<file path="src/rtl/ps2_rx_pkg.sv">
// PS/2 receive constants, default timing and frame FSM state encoding.
package ps2_rx_pkg;

    // 11-bit frame: start, 8 data bits LSB first, odd parity, stop
    localparam int unsigned PS2_FRAME_LEN = 11;
    localparam int unsigned PS2_DATA_BITS = PS2_FRAME_LEN - 3;

    // Scan-code prefixes seen by the keyboard consumer
    localparam logic [7:0] PS2_PREFIX_EXT   = 8'hE0;
    localparam logic [7:0] PS2_PREFIX_BREAK = 8'hF0;

    // Default timing: 100 MHz system clock, 200 us inter-edge timeout
    localparam int unsigned DEFAULT_CLK_HZ         = 100_000_000;
    localparam int unsigned DEFAULT_FILTER_LEN     = 8;
    localparam int unsigned DEFAULT_TIMEOUT_CYCLES = 20_000;

    typedef enum logic [1:0] {
        ST_IDLE   = 2'd0,
        ST_DATA   = 2'd1,
        ST_PARITY = 2'd2,
        ST_STOP   = 2'd3
    } rx_state_t;

    // Odd parity holds when data bits plus parity bit contain an odd number of ones
    function automatic logic odd_parity_ok(input logic [7:0] data, input logic parity);
        return (^data) ^ parity;
    endfunction

endpackage

</file>
<file path="src/rtl/ps2_input_filter.sv">
// Synchronizes ps2_clk/ps2_data, glitch-filters the clock and emits one
// sample strobe per filtered falling edge together with the data bit.
//   clk100, resetn      : system clock, synchronous active-low reset
//   ps2_clk, ps2_data   : asynchronous PS/2 lines (idle high)
//   sample_strobe       : one-cycle pulse when the filtered clock falls
//   sample_bit          : synchronized ps2_data captured with the strobe
module ps2_input_filter
    import ps2_rx_pkg::*;
#(
    parameter int unsigned FILTER_LEN = DEFAULT_FILTER_LEN
) (
    input  logic clk100,
    input  logic resetn,
    input  logic ps2_clk,
    input  logic ps2_data,
    output logic sample_strobe,
    output logic sample_bit
);

    localparam int unsigned CW = $clog2(FILTER_LEN + 1);

    logic [1:0]    clk_sync;
    logic [1:0]    data_sync;
    logic          clk_filt;
    logic [CW-1:0] filt_cnt;

    // Sync flops and filtered clock come up high so reset release shows no edge
    always_ff @(posedge clk100) begin
        if (!resetn) begin
            clk_sync      <= 2'b11;
            data_sync     <= 2'b11;
            clk_filt      <= 1'b1;
            filt_cnt      <= '0;
            sample_strobe <= 1'b0;
            sample_bit    <= 1'b1;
        end else begin
            clk_sync      <= {clk_sync[0], ps2_clk};
            data_sync     <= {data_sync[0], ps2_data};
            sample_strobe <= 1'b0;
            if (clk_sync[1] == clk_filt) begin
                filt_cnt <= '0;
            end else if (filt_cnt == CW'(FILTER_LEN - 1)) begin
                // FILTER_LEN-th consecutive sample at the new level
                clk_filt <= clk_sync[1];
                filt_cnt <= '0;
                if (!clk_sync[1]) begin
                    sample_strobe <= 1'b1;
                    sample_bit    <= data_sync[1];
                end
            end else begin
                filt_cnt <= filt_cnt + CW'(1);
            end
        end
    end

endmodule

</file>
<file path="src/rtl/ps2_rx.sv">
// PS/2 keyboard receiver: frames filtered sample events into bytes,
// checks odd parity and stop bit, and aborts stalled frames on timeout.
//   clk100, resetn      : system clock, synchronous active-low reset
//   ps2_clk, ps2_data   : asynchronous PS/2 lines, inputs only
//   rx_data             : last good byte, held until the next good frame
//   rx_complete         : one-cycle pulse, rx_data new in that cycle
//   rx_error            : one-cycle pulse on parity/stop error or timeout
module ps2_rx
    import ps2_rx_pkg::*;
#(
    parameter int unsigned CLK_HZ         = DEFAULT_CLK_HZ,
    parameter int unsigned FILTER_LEN     = DEFAULT_FILTER_LEN,
    parameter int unsigned TIMEOUT_CYCLES = DEFAULT_TIMEOUT_CYCLES
) (
    input  logic       clk100,
    input  logic       resetn,
    input  logic       ps2_clk,
    input  logic       ps2_data,
    output logic [7:0] rx_data,
    output logic       rx_complete,
    output logic       rx_error
);

    localparam int unsigned TW = $clog2(TIMEOUT_CYCLES + 1);

    // Timeout must outlast one bit period of the slowest (10 kHz) PS/2 clock
    if (TIMEOUT_CYCLES <= CLK_HZ / 10_000) begin : g_bad_timeout
        $error("ps2_rx: TIMEOUT_CYCLES shorter than a 10 kHz PS/2 bit period");
    end

    logic sample_strobe;
    logic sample_bit;

    ps2_input_filter #(
        .FILTER_LEN (FILTER_LEN)
    ) u_filter (
        .clk100        (clk100),
        .resetn        (resetn),
        .ps2_clk       (ps2_clk),
        .ps2_data      (ps2_data),
        .sample_strobe (sample_strobe),
        .sample_bit    (sample_bit)
    );

    rx_state_t     state,      state_nxt;
    logic [2:0]    bit_cnt,    bit_cnt_nxt;
    logic [7:0]    shift_reg,  shift_nxt;
    logic          parity_bit, parity_nxt;
    logic [TW-1:0] tcnt,       tcnt_nxt;
    logic [7:0]    data_nxt;
    logic          complete_nxt;
    logic          error_nxt;

    // State and output registers
    always_ff @(posedge clk100) begin
        if (!resetn) begin
            state       <= ST_IDLE;
            bit_cnt     <= '0;
            shift_reg   <= '0;
            parity_bit  <= 1'b0;
            tcnt        <= '0;
            rx_data     <= 8'h00;
            rx_complete <= 1'b0;
            rx_error    <= 1'b0;
        end else begin
            state       <= state_nxt;
            bit_cnt     <= bit_cnt_nxt;
            shift_reg   <= shift_nxt;
            parity_bit  <= parity_nxt;
            tcnt        <= tcnt_nxt;
            rx_data     <= data_nxt;
            rx_complete <= complete_nxt;
            rx_error    <= error_nxt;
        end
    end

    // Frame sequencing, parity/stop check and timeout
    always_comb begin
        state_nxt    = state;
        bit_cnt_nxt  = bit_cnt;
        shift_nxt    = shift_reg;
        parity_nxt   = parity_bit;
        data_nxt     = rx_data;
        complete_nxt = 1'b0;
        error_nxt    = 1'b0;

        // Saturating inter-edge counter, idle only while a frame is open
        if (state == ST_IDLE || sample_strobe) begin
            tcnt_nxt = '0;
        end else if (tcnt != TW'(TIMEOUT_CYCLES)) begin
            tcnt_nxt = tcnt + TW'(1);
        end else begin
            tcnt_nxt = tcnt;
        end

        case (state)
            ST_IDLE: begin
                if (sample_strobe && !sample_bit) begin
                    state_nxt   = ST_DATA;
                    bit_cnt_nxt = '0;
                end
            end
            ST_DATA: begin
                if (sample_strobe) begin
                    shift_nxt   = {sample_bit, shift_reg[7:1]};
                    bit_cnt_nxt = bit_cnt + 3'(1);
                    if (bit_cnt == 3'(PS2_DATA_BITS - 1)) begin
                        state_nxt = ST_PARITY;
                    end
                end
            end
            ST_PARITY: begin
                if (sample_strobe) begin
                    parity_nxt = sample_bit;
                    state_nxt  = ST_STOP;
                end
            end
            ST_STOP: begin
                if (sample_strobe) begin
                    if (sample_bit && odd_parity_ok(shift_reg, parity_bit)) begin
                        data_nxt     = shift_reg;
                        complete_nxt = 1'b1;
                    end else begin
                        error_nxt = 1'b1;
                    end
                    state_nxt = ST_IDLE;
                end
            end
            default: state_nxt = ST_IDLE;
        endcase

        // Stalled frame: abandon it; counter clears in IDLE so this fires once
        if (state != ST_IDLE && !sample_strobe && tcnt == TW'(TIMEOUT_CYCLES)) begin
            state_nxt = ST_IDLE;
            error_nxt = 1'b1;
        end
    end

endmodule

</file>
<file path="config.mk">
export PLATFORM = asap7
export DESIGN_NAME = ps2_rx
export DESIGN_NICKNAME = d
export VERILOG_FILES = /design/src/rtl/ps2_rx_pkg.sv /design/src/rtl/ps2_input_filter.sv /design/src/rtl/ps2_rx.sv
export SDC_FILE = /design/constraint.sdc
export NUM_CORES = 1
export LEC_CHECK = 0
export BUFFER_PORTS_ARGS = -buffer_cell BUFx2_ASAP7_75t_R
export CAP_MARGIN = 20
export CELL_PAD_IN_SITES_DETAIL_PLACEMENT = 1
export CELL_PAD_IN_SITES_GLOBAL_PLACEMENT = 1
export CORE_ASPECT_RATIO = 0.6
export CORE_MARGIN = 2
export CORE_UTILIZATION = 52
export CORNER = TC
export DETAILED_ROUTE_END_ITERATION = 8
export GPL_TIMING_DRIVEN = 0
export PLACE_DENSITY_LB_ADDON = 0.3
export SYNTH_ARGS = -nofsm -noshare
export SYNTH_HDL_FRONTEND = slang
export SYNTH_SLANG_ARGS = --single-unit
</file>
<file path="constraint.sdc">
# times in ps, capacitances in fF
create_clock -name clk100 -period 720 [get_ports clk100]
set_input_delay 144 -clock clk100 [delete_from_list [all_inputs] [get_ports clk100]]
set_output_delay 144 -clock clk100 [all_outputs]
set_load 2 [all_outputs]
</file>
# Word-level counts from Yosys, hierarchy flattened
# Index checks and enable logic that the tools add are counted.
# word_totals
regBits	50
latchBits	0
mem_bits_rw	0
mem_bits_ro	0
output_inout_bits	10
elab_cells	73
memories	0
# op_classes
addsub	3
multipliers	0
div_mod_pow	0
order_cmp	0
n_eq_ne	13
shifts	0
mux	15
bitwise	5
n_reduce_logical	23
# ops
op	n
adder 15 x 1 -> 15 bit (second input constant)	1
equality test 15 bit (second input constant)	1
inequality test 15 bit (second input constant)	1
AND reduction 3 bit	4
two-way mux 2 bit	5
inequality test 2 x 1 -> 1 bit (second input constant)	4
one-hot mux 2 bit (4 select lines)	1
XOR reduction 8 bit	1
two-way mux 1 bit	6
two-way mux 3 bit	2
one-hot mux 3 bit (2 select lines)	1
AND reduction 2 bit	3
OR reduction 3 bit	2
AND reduction 5 bit	1
adder 4 x 1 -> 4 bit (second input constant)	1
equality test 2 bit (second input constant)	2
equality test 4 x 3 -> 1 bit (second input constant)	1
logical AND 1 bit	4
NOT 1 bit	4
nonzero test 2 bit	2
OR reduction 2 bit	2
adder 3 x 1 -> 3 bit (second input constant)	1
equality test 3 bit (second input constant)	1
equality test 2 x 1 -> 1 bit (second input constant)	1
6 further kinds	7

# Longest topological paths before layout
# Gate-level depths: netlist of run 1.
# logic_depth
depth_word	7
depth_mapped	6
ltp_nobuf	6

# Modules after synthesis
# From an unflattened synthesis of run 1, not the netlist that was laid out.
# unflattened
hier_cells	238
area_unflattened_um2	32.338
# by_module_without_submodules
mod	instances	cells_each	area_each_um2	seq_area_each_um2
ps2_rx	1	197	26.463	11.372
ps2_input_filter	1	41	5.876	3.208

# Worst setup path before layout of run 1
# OpenSTA, ideal clock, no wires.
# synth_path
path_type	register to register
start	register tcnt[0]
end	register tcnt[14]
arrival_ps	315.6
t_required_ps	702.6
setup_slack_ps	387.0
stages_incl_launch_ff	7
n_path_buf	0
period_less_slack_ps	333.0
cell_sequence	DFFHQNx1 -> OR5x1 -> OR5x1 -> OR4x1 -> OR3x1 -> XNOR2x1 -> AND2x2
# synth_via
elab_chain_cells	1
# synth_lines
element	line	rtl
from (decl)	ps2_rx.sv:49	logic [TW-1:0] tcnt, tcnt_nxt;
from (signal assigned)	ps2_rx.sv:70	tcnt <= tcnt_nxt;
adder 15 x 1 -> 15 bit or inequality test 15 bit (tied branches)	ps2_rx.sv:91, ps2_rx.sv:90	
# Several ways; a longest one is shown, not always the timed one.
# A chain may end at the register's enable or synchronous reset.

# Final worst setup path of run 1
# Same ends and word-level chain as after synthesis.

==> run_results.csv, run 1 <==
group,metric,value,unit
detailed_routing,drc_errors,0,
power,seqPwrFrac,66.3,%
timing,rsz0062_at_grt,"false",
power,fin_total_pwr,0.123,mW
floorplan,start_util,55.5,%
power,total_leakage_power,32.2,nW
critical_path,rr_startpoint,"tcnt[0]",
power,switching_share,23.8,%
finish,areaGrowthSynthToFinish,9.15,%
power,switchingPower,0.0294,mW
clock_network,cts_inserted_buffers,5,
floorplan,pin_count,14,
clock_network,postCtsHoldBufs,0,
critical_path,critPathMaxStageDelay,80,ps
finish,nets,256,
clock_network,tritoncts,"built",
critical_path,worstPathCellList,"OR5x1 > OR5x1 > OR4x1 > OR3x1 > XNOR2x1 > AND2x2",
grt,grt_max_degree,17,
synth,synth.net_count,236,
synth,yosys.cell_types.count,23,
grt,gr-total-overflow,0,
floorplan,die_w,14.0,microns
power,clkPwrFrac,32.0,%
detailed_routing,drt_iter0_markers,40,
critical_path,crit_path_start,"tcnt[0]",
run_status,outcome,"finished clean",
clock_network,cts_root_buf,"BUFx2",
critical_path,arrival,408,ps
clock_network,insertion_delay,61,ps
floorplan,placementRows,21,
grt,use_m2,12.1,%
synth,synthArstFlopShare,0,%
grt,grt_usage,4.85,%
timing,maxSlewViolCount,0,
clock_network,cts_buffer_depth,2,
power,p_int,0.0940,mW
synth,ys_ff_latch,50,
finish,largest_reg_flops,15,
detailed_routing,vias,2087,
detailed_routing,wl_per_cell,1.82,microns
timing,timing.final.crit_period,355,ps
clock_network,post-cts-setup-buffers,0,
critical_path,crit_family,"simple AND/OR/NAND/NOR gates",
timing,finalCritPeriodShare,49.3,%
synth,synth_top_area_cell,"DFFHQNx1",
critical_path,critPathBufInv,0,
clock_network,path_clk_slew,49,ps
critical_path,cp.required,772,ps
critical_path,crit_path_start_kind,"register",
place,port_buffers,13,
critical_path,critPathMostFrequentCell,"OR5x1",
timing,max_slew_margin,80.2,%
hold_path,hp-class,"reg -> reg",
synth,mappedNetlistArea,31.2,sq um
place,place_congestion,0.542,
synth,yosysSeqAreaShare,46.7,%
clock_network,cts.sinks,50,
power,p_per_area,3620,nW/um^2
critical_path,critical_path.slowest_cell,"DFFHQNx1",
timing,final-setup-viol-count,0,
detailed_routing,vias_per_cell,7.07,
grt,grtUsagem3,7.66,%
floorplan,die_h,10.0,microns
timing,fmax,2820,MHz
detailed_routing,wirelength,536,microns
clock_network,h-tree-depth,2,
synth,ys.flop_type,"DFFHQNx1",
detailed_routing,drtPass1Iterations,2,
hold_path,min_from,"u_filter.clk_sync[0]",
place,dpl.hpwl,408,microns
synth,avgSynthCellArea,0.135,sq um
floorplan,fp.dieArea,140,sq um
finish,drive_gt1_share,32.0,%
finish,diodes,0,
power,ir_drop,1.59,mV
synth,yosysTopAreaCellShare,46.7,%
power,pwr-share-comb,1.8,%
grt,grt_use_m4,2.88,%
timing,final_hold_viol_count,0,
detailed_routing,ant_nets,0,
critical_path,path_class,"reg -> reg",
grt,grt_pass1_wl,869,microns
synth,syn_inst,232,
timing,finalSetupTns,0,ps
flow_run,cap_violations,0,
synth,synthTopCellsByArea,"DFFHQNx1 (47%), NAND2x1 (8.1%), OA211x2 (7.1%)",
timing,finClkSkew,7.48,ps
floorplan,core,56.3,sq um
critical_path,end_kind,"register",
grt,busiest_layer,"M2",
synth,yosysWarnings,1,
critical_path,cp_max_fo,6,
clock_network,cts_resized,0,
timing,worst_pin_slew,63.5,ps
grt,grt_pass1_vias,1831,
-- final timing paths --
check | cells after the start | slack (ps) | end
setup / recovery | 6 | 365 | tcnt[14]
hold / removal | 1 | 45 | u_filter.clk_sync[1]
setup reg to reg | 6 | 365 | tcnt[14]
hold reg to reg | 1 | 45 | u_filter.clk_sync[1]
-- synth_stat cells (6+ instances only) --
| master | n |
|---|---|
| AND2x2 | 6 |
| AND3x1 | 18 |
| AND4x1 | 6 |
| BUFx2 | 9 |
| DFFHQNx1 | 50 |
| INVx1 | 31 |
| NAND2x1 | 29 |
| OA211x2 | 19 |
| OA21x2 | 6 |
| OR2x2 | 9 |
| OR3x1 | 9 |
| OR4x1 | 9 |
| XNOR2x2 | 6 |
-- placed cells by master (no fill, tap or decap), types with 4 or more instances in the layout --
master and count:
NOR2x1 4, NAND2x1 29, OR4x1 9, OA211x2 19
XNOR2x2 6, OA21x2 6, AND2x2 6, OR3x1 9
DFFHQNx1 50, INVx1 31, XOR2x2 5, AND4x1 6
AND3x1 18, BUFx2 27, OR2x2 9
-- layout make-up --
| class | count | area (sq um) |
|---|---|---|
| Fill cell | 398 | 22.2 |
| Multi-Input combinational cell | 142 | 14.7 |
| Clock buffer | 6 | 0.481 |
| Timing Repair Buffer | 13 | 0.948 |
| Clock inverter | 2 | 0.204 |
| Tap cell | 42 | 1.22 |
| Sequential cell | 50 | 14.6 |
| Inverter | 31 | 1.36 |
| Buffer | 9 | 0.656 |
-- power by group through the flow --
stage,Clock [mW],Combinational (mW),Sequential (mW)
3_5_place_dp,0,0.00220,0.0857
2_1_floorplan,0,0.00155,0.0856
6_report,0.0394,0.00218,0.0818
5_1_grt,0.0424,0.00232,0.0819
4_1_cts,0.0401,0.00221,0.0818
3_3_place_gp,0,0.00215,0.0857
-- metal layers --
metal / share of wire, % / vias to the layer above / routed length, microns
M6: 0 / 0 / 0
M1: - / 820 / -
M5: 1.7 / 0 / 9
M7: 0 / - / 0
M3: 39 / 88 / 211
M2: 48 / 1169 / 258
M4: 10 / 10 / 56
-- per-stage QoR --
step / cell area [sq um] / setup WS [ps] / util, % / instances / hold slack, ps
CTS: 34.1 / 366 / 60.5 / 295 / 45.1
global placement: 33.4 / 368 / 59.3 / 287 / 45.8
global route: 34.1 / 356 / 60.5 / 295 / 46.6
detailed placement: 33.4 / 367 / 59.3 / 287 / 46.3
floorplan: 31.2 / 387 / - / 232 / 45.7
finish: 34.1 / 365 / 60.5 / 295 / 44.6
-- kinds of logic (layout without fill, tap and decap cells) --
group / Yosys count / in the layout / share of synthesized area [%]
and+or+nand+nor: 98 / 98 / 29.3
xor gates and xnor gates: 12 / 12 / 6.21
DFF: 50 / 50 / 46.7
AOI/OAI and AO/OA: 32 / 32 / 11.4
buffers and inverters: 40 / 61 / 6.44
(Power assumes the default switching activity.)
==> run 2, diff against run 1 <==
- CORE_UTILIZATION: 52 -> 44
- clock period: 720 -> 300 ps (I/O delays scaled with it)
==> run 2 against run 1 <==
  * Register-to-register slack got worse by 360 ps
  * Die area rose by 12%
  * Setup slack got worse by 360 ps
  * Via count fell by 1.2%
  * Combinational power rose by 140%
  * Core utilization fell by 7.1 points
  * Sequential power rose by 140%
  * Critical endpoint unchanged
  * Largest power group unchanged
==> run_results.csv, run 2 (synthesized netlist as in run 1, its figures left out) <==
group,metric,value,unit
timing,maxSlewViolCount,0,
detailed_routing,wirelength,563,microns
clock_network,cts_buffer_depth,2,
hold_path,hp-class,"in -> reg",
detailed_routing,drtPass1Iterations,4,
timing,fin_ws,1.26,ps
clock_network,insertion_delay,58,ps
detailed_routing,vias,2061,
clock_network,h-tree-depth,2,
place,dp_cells,291,
run_status,outcome,"finished clean",
detailed_routing,ant_nets,0,
finish,diodes,0,
timing,max_slew_margin,81.5,%
floorplan,start_util,46.6,%
critical_path,path_class,"reg -> reg",
critical_path,arrival,345,ps
finish,final_common_cell,"DFFHQNx1",
clock_network,path_clk_slew,27,ps
floorplan,core,67.1,sq um
clock_network,cts_root_buf,"BUFx4",
detailed_routing,drc_errors,0,
place,place_congestion,0.536,
clock_network,cts_inserted_buffers,5,
timing,finalSetupTns,0,ps
timing,rsz0062_at_grt,"true",
grt,grt_usage,4.34,%
flow_run,cap_violations,0,
place,dpl.hpwl,405,microns
timing,finClkSkew,4.19,ps
power,ir_drop,5.86,mV
finish,nets,268,
critical_path,cp.required,347,ps
finish,final_cell_mix,"DFFHQNx1 (50), INVx1 (31), NAND2x1 (29)",
place,preCtsSetupSlack,-42.9,ps
floorplan,fp.dieArea,157,sq um
grt,gr-total-overflow,0,
floorplan,die_h,10.5,microns
critical_path,cp_max_fo,4,
power,fin_total_pwr,0.330,mW
timing,worst_pin_slew,59.2,ps
finish,areaGrowthSynthToFinish,14.7,%
timing,final-setup-viol-count,0,
timing,fmax,3350,MHz
timing,final_hold_viol_count,0,
clock_network,cts.sinks,50,
finish,drive_gt1_share,34.8,%
detailed_routing,drt_iter0_markers,56,
critical_path,end_kind,"register",
finish,stdcell_count,310,
finish,largest_reg_flops,15,
timing,finalCritPeriodShare,99.6,%
grt,grt_max_degree,15,
grt,grt_pass1_vias,1844,
critical_path,crit_path_start_kind,"register",
power,total_leakage_power,35.4,nW
place,port_buffers,13,
power,p_per_area,9200,nW/um^2
grt,grt_pass1_wl,888,microns
clock_network,postCtsHoldBufs,0,
floorplan,die_w,14.9,microns
detailed_routing,vias_per_cell,6.65,
timing,timing.final.crit_period,299,ps
floorplan,pin_count,14,
floorplan,placementRows,23,
detailed_routing,wl_per_cell,1.82,microns
clock_network,tritoncts,"built",
-- run 2: cell types whose count changed in the layout (fill, tap and decap cells not counted), moves of 2 or more --
cell / previous run / this run
BUFx3: 0 / 11
BUFx4: 0 / 5
BUFx2: 27 / 23
INVx5: 2 / 0
-- run 2: per-layer routing --
metal | GRT usage [%] | share of wire, % | wire (microns) | up-vias
M6 | 0 | 0 | 0 | 0
M7 | 0 | 0 | 0 | -
M3 | 7.17 | 41 | 233 | 81
M5 | 0.628 | 0.71 | 4 | 0
M4 | 1.95 | 7.8 | 44 | 11
M1 | - | - | - | 842
M2 | 11.4 | 50 | 281 | 1127
-- run 2: cell type report --
cell class / instances / area (sq um)
inverters: 31 / 1.36
flip-flops and latches: 50 / 14.6
multi-input cells: 143 / 15.0
plain buffers: 9 / 0.656
clock buffers: 7 / 1.02
well taps: 46 / 1.34
fillers: 441 / 31.2
repair buffers: 24 / 1.91
-- run 2: final timing paths --
check,from,endpoint,slack (ps),cells past startpoint
min,ps2_data,u_filter.data_sync[0],21,2
max reg2reg,tcnt[2],tcnt[14],1,6
min reg2reg,u_filter.clk_sync[0],u_filter.clk_sync[1],46,1
max,tcnt[2],tcnt[14],1,6
-- run 2: stage by stage --
| stage | util, % | hold WS, ps | cell area [sq um] |
|---|---|---|---|
| after floorplan | - | 45.7 | 31.2 |
| after global placement | 50.0 | 45.9 | 33.5 |
| after detailed placement | 50.0 | 46.1 | 33.5 |
| after CTS | 52.5 | 20.8 | 35.2 |
| after global routing | 53.4 | 19.3 | 35.8 |
| final | 53.4 | 21.5 | 35.8 |
-- run 2: where the power goes --
part	leakage, nW	internal, mW	switching, mW
Combinational	23.1	0.00220	0.00293
Sequential	10.9	0.196	0.000618
Clock	1.38	0.0668	0.0607
Total	35.4	0.265	0.0642
-- run 2: worst max-delay path: stages, from the launching register on --
cell      delay (ps)
DFFHQNx1          58
OR5x1             53
OR5x1             49
OR4x1             51
OR3x1             40
XNOR2x1           14
AND2x2            21
-- run 2: what timing repair did --
| action | CTS | global route |
|---|---|---|
| pin swaps | 3 | 5 |
| resized for setup | 1 | 0 |
| setup buffers | 6 | 5 |
| cloned | 0 | 1 |
| endpoints found under the setup margin | 11 | 10 |
==> run 3, diff against run 2 <==
- MAX_ROUTING_LAYER: not set -> M5
==> run 3 against run 2 <==
  * Total power rose by 0.13%
  * Flip-flop and latch count did not move
  * Clock skew decreased by 0.30 ps
  * Global-route usage rose by 1.3 points
  * Via count increased by 1.1%
  * Largest power group unchanged
  * Wire length unchanged
  * Highest routed layer unchanged
==> run_results.csv, run 3 (synthesized netlist as in run 1, its figures left out) <==
group,metric,value,unit
critical_path,cp_max_fo,4,
finish,fill_cells,445,
detailed_routing,drtPass1Iterations,3,
place,place_congestion,0.587,
timing,timing.final.crit_period,299,ps
timing,final_hold_viol_count,0,
place,placed_area,33.5,sq um
finish,diodes,0,
clock_network,path_clk_slew,28,ps
floorplan,start_util,46.6,%
flow_run,cap_violations,0,
timing,worst_pin_slew,59.5,ps
hold_path,hp-class,"in -> reg",
detailed_routing,wirelength,563,microns
power,p_per_area,9170,nW/um^2
finish,drive_gt1_share,35.3,%
detailed_routing,wl_m2,276,microns
finish,nets,270,
clock_network,tritoncts,"built",
detailed_routing,wl_per_cell,1.80,microns
critical_path,arrival,346,ps
floorplan,placementRows,23,
clock_network,cts.sinks,50,
grt,grt_usage,5.66,%
floorplan,die_w,14.9,microns
clock_network,h-tree-depth,2,
detailed_routing,drt_iter0_markers,75,
timing,max_slew_margin,81.4,%
run_status,outcome,"finished clean",
finish,largest_reg_flops,15,
finish,final_cell_mix,"DFFHQNx1 (50), INVx1 (31), NAND2x1 (29)",
critical_path,cp.required,347,ps
timing,finClkSkew,3.88,ps
timing,finalCritPeriodShare,99.8,%
grt,grt_max_degree,15,
grt,gr-total-overflow,0,
detailed_routing,dr_wl_m4,50,microns
power,total_leakage_power,35.8,nW
clock_network,insertion_delay,58,ps
place,dpl.hpwl,405,microns
clock_network,cts_inserted_buffers,5,
clock_network,cts_buffer_depth,2,
timing,maxSlewViolCount,0,
timing,whs,21.5,ps
detailed_routing,vias,2083,
grt,grt_pass1_vias,1849,
detailed_routing,wl_m3,231,microns
critical_path,path_class,"reg -> reg",
detailed_routing,drc_errors,0,
critical_path,crit_path_start_kind,"register",
timing,fmax,3340,MHz
floorplan,fp.dieArea,157,sq um
grt,grt_pass1_wl,889,microns
floorplan,die_h,10.5,microns
timing,rsz0062_at_grt,"true",
timing,finalSetupTns,0,ps
finish,final_common_cell,"DFFHQNx1",
finish,areaGrowthSynthToFinish,15.2,%
critical_path,end_kind,"register",
clock_network,cts_root_buf,"BUFx4",
power,ir_drop,6.10,mV
place,port_buffers,13,
timing,final-setup-viol-count,0,
detailed_routing,ant_nets,0,
floorplan,core,67.1,sq um
finish,postLayoutCellArea,36.0,sq um
detailed_routing,vias_per_cell,6.68,
floorplan,pin_count,14,
clock_network,postCtsHoldBufs,0,
run 3: cell types whose count changed in the layout (fill, tap and decap cells not counted), sizes merged:
cell	before	now
BUF	40	42
run 3: stage by stage:
step | std cells | worst slack [ps] | power (mW) | utilization (%)
2_1_floorplan | 232 | -25.5 | 0.209 | -
3_3_place_gp | 291 | -40.8 | 0.211 | 50.0
3_5_place_dp | 291 | -42.9 | 0.211 | 50.0
4_1_cts | 304 | -1.47 | 0.331 | 52.5
5_1_grt | 312 | -6.55 | 0.337 | 53.7
6_report | 312 | 0.556 | 0.330 | 53.7
run 3: timing repair:
item	in CTS	in global routing
hold endpoints to repair	0	0
gates cloned	0	1
setup buffers	6	7
setup endpoints to repair	11	10
gates resized for setup	1	0
pin swaps	3	5
run 3: report_power, final:
group          internal [mW]  switching (mW)  leakage, nW
clock                 0.0668          0.0610         1.38
sequential             0.196        0.000620         10.9
combinational        0.00220         0.00298         23.5
run 3: routing by layer:
metal	part of all wire, %	track usage, %	vias to the layer above
M7	0	-	-
M6	0	-	0
M5	0.89	0.628	0
M4	8.9	2.15	11
M3	41	7.15	89
M2	49	11.3	1137
M1	-	-	846
run 3: worst max-delay path, cell delays in order (launching register included):
cell	delay (ps)
DFFHQNx1	58
OR5x1	53
OR5x1	50
OR4x1	51
OR3x1	40
XNOR2x1	14
AND2x2	21
run 3: final timing paths:
kind	start	depth (start not counted)	endpoint	slack, ps
worst max-delay path	tcnt[2]	6	tcnt[14]	0.6
worst min-delay path	ps2_data	2	u_filter.data_sync[0]	21
worst max register to register	tcnt[2]	6	tcnt[14]	0.6
worst min register to register	u_filter.clk_sync[0]	1	u_filter.clk_sync[1]	46
run 3: final cells by class:
cell class | instances | area [sq um] | share of cell area [%]
flip-flops and latches | 50 | 14.6 | 40.5
plain buffers | 9 | 0.656 | 1.82
repair buffers | 26 | 2.08 | 5.79
clock buffers | 7 | 1.02 | 2.84
multi-input cells | 143 | 15.0 | 41.6
well taps | 46 | 1.34 | 3.73
inverters | 31 | 1.36 | 3.77
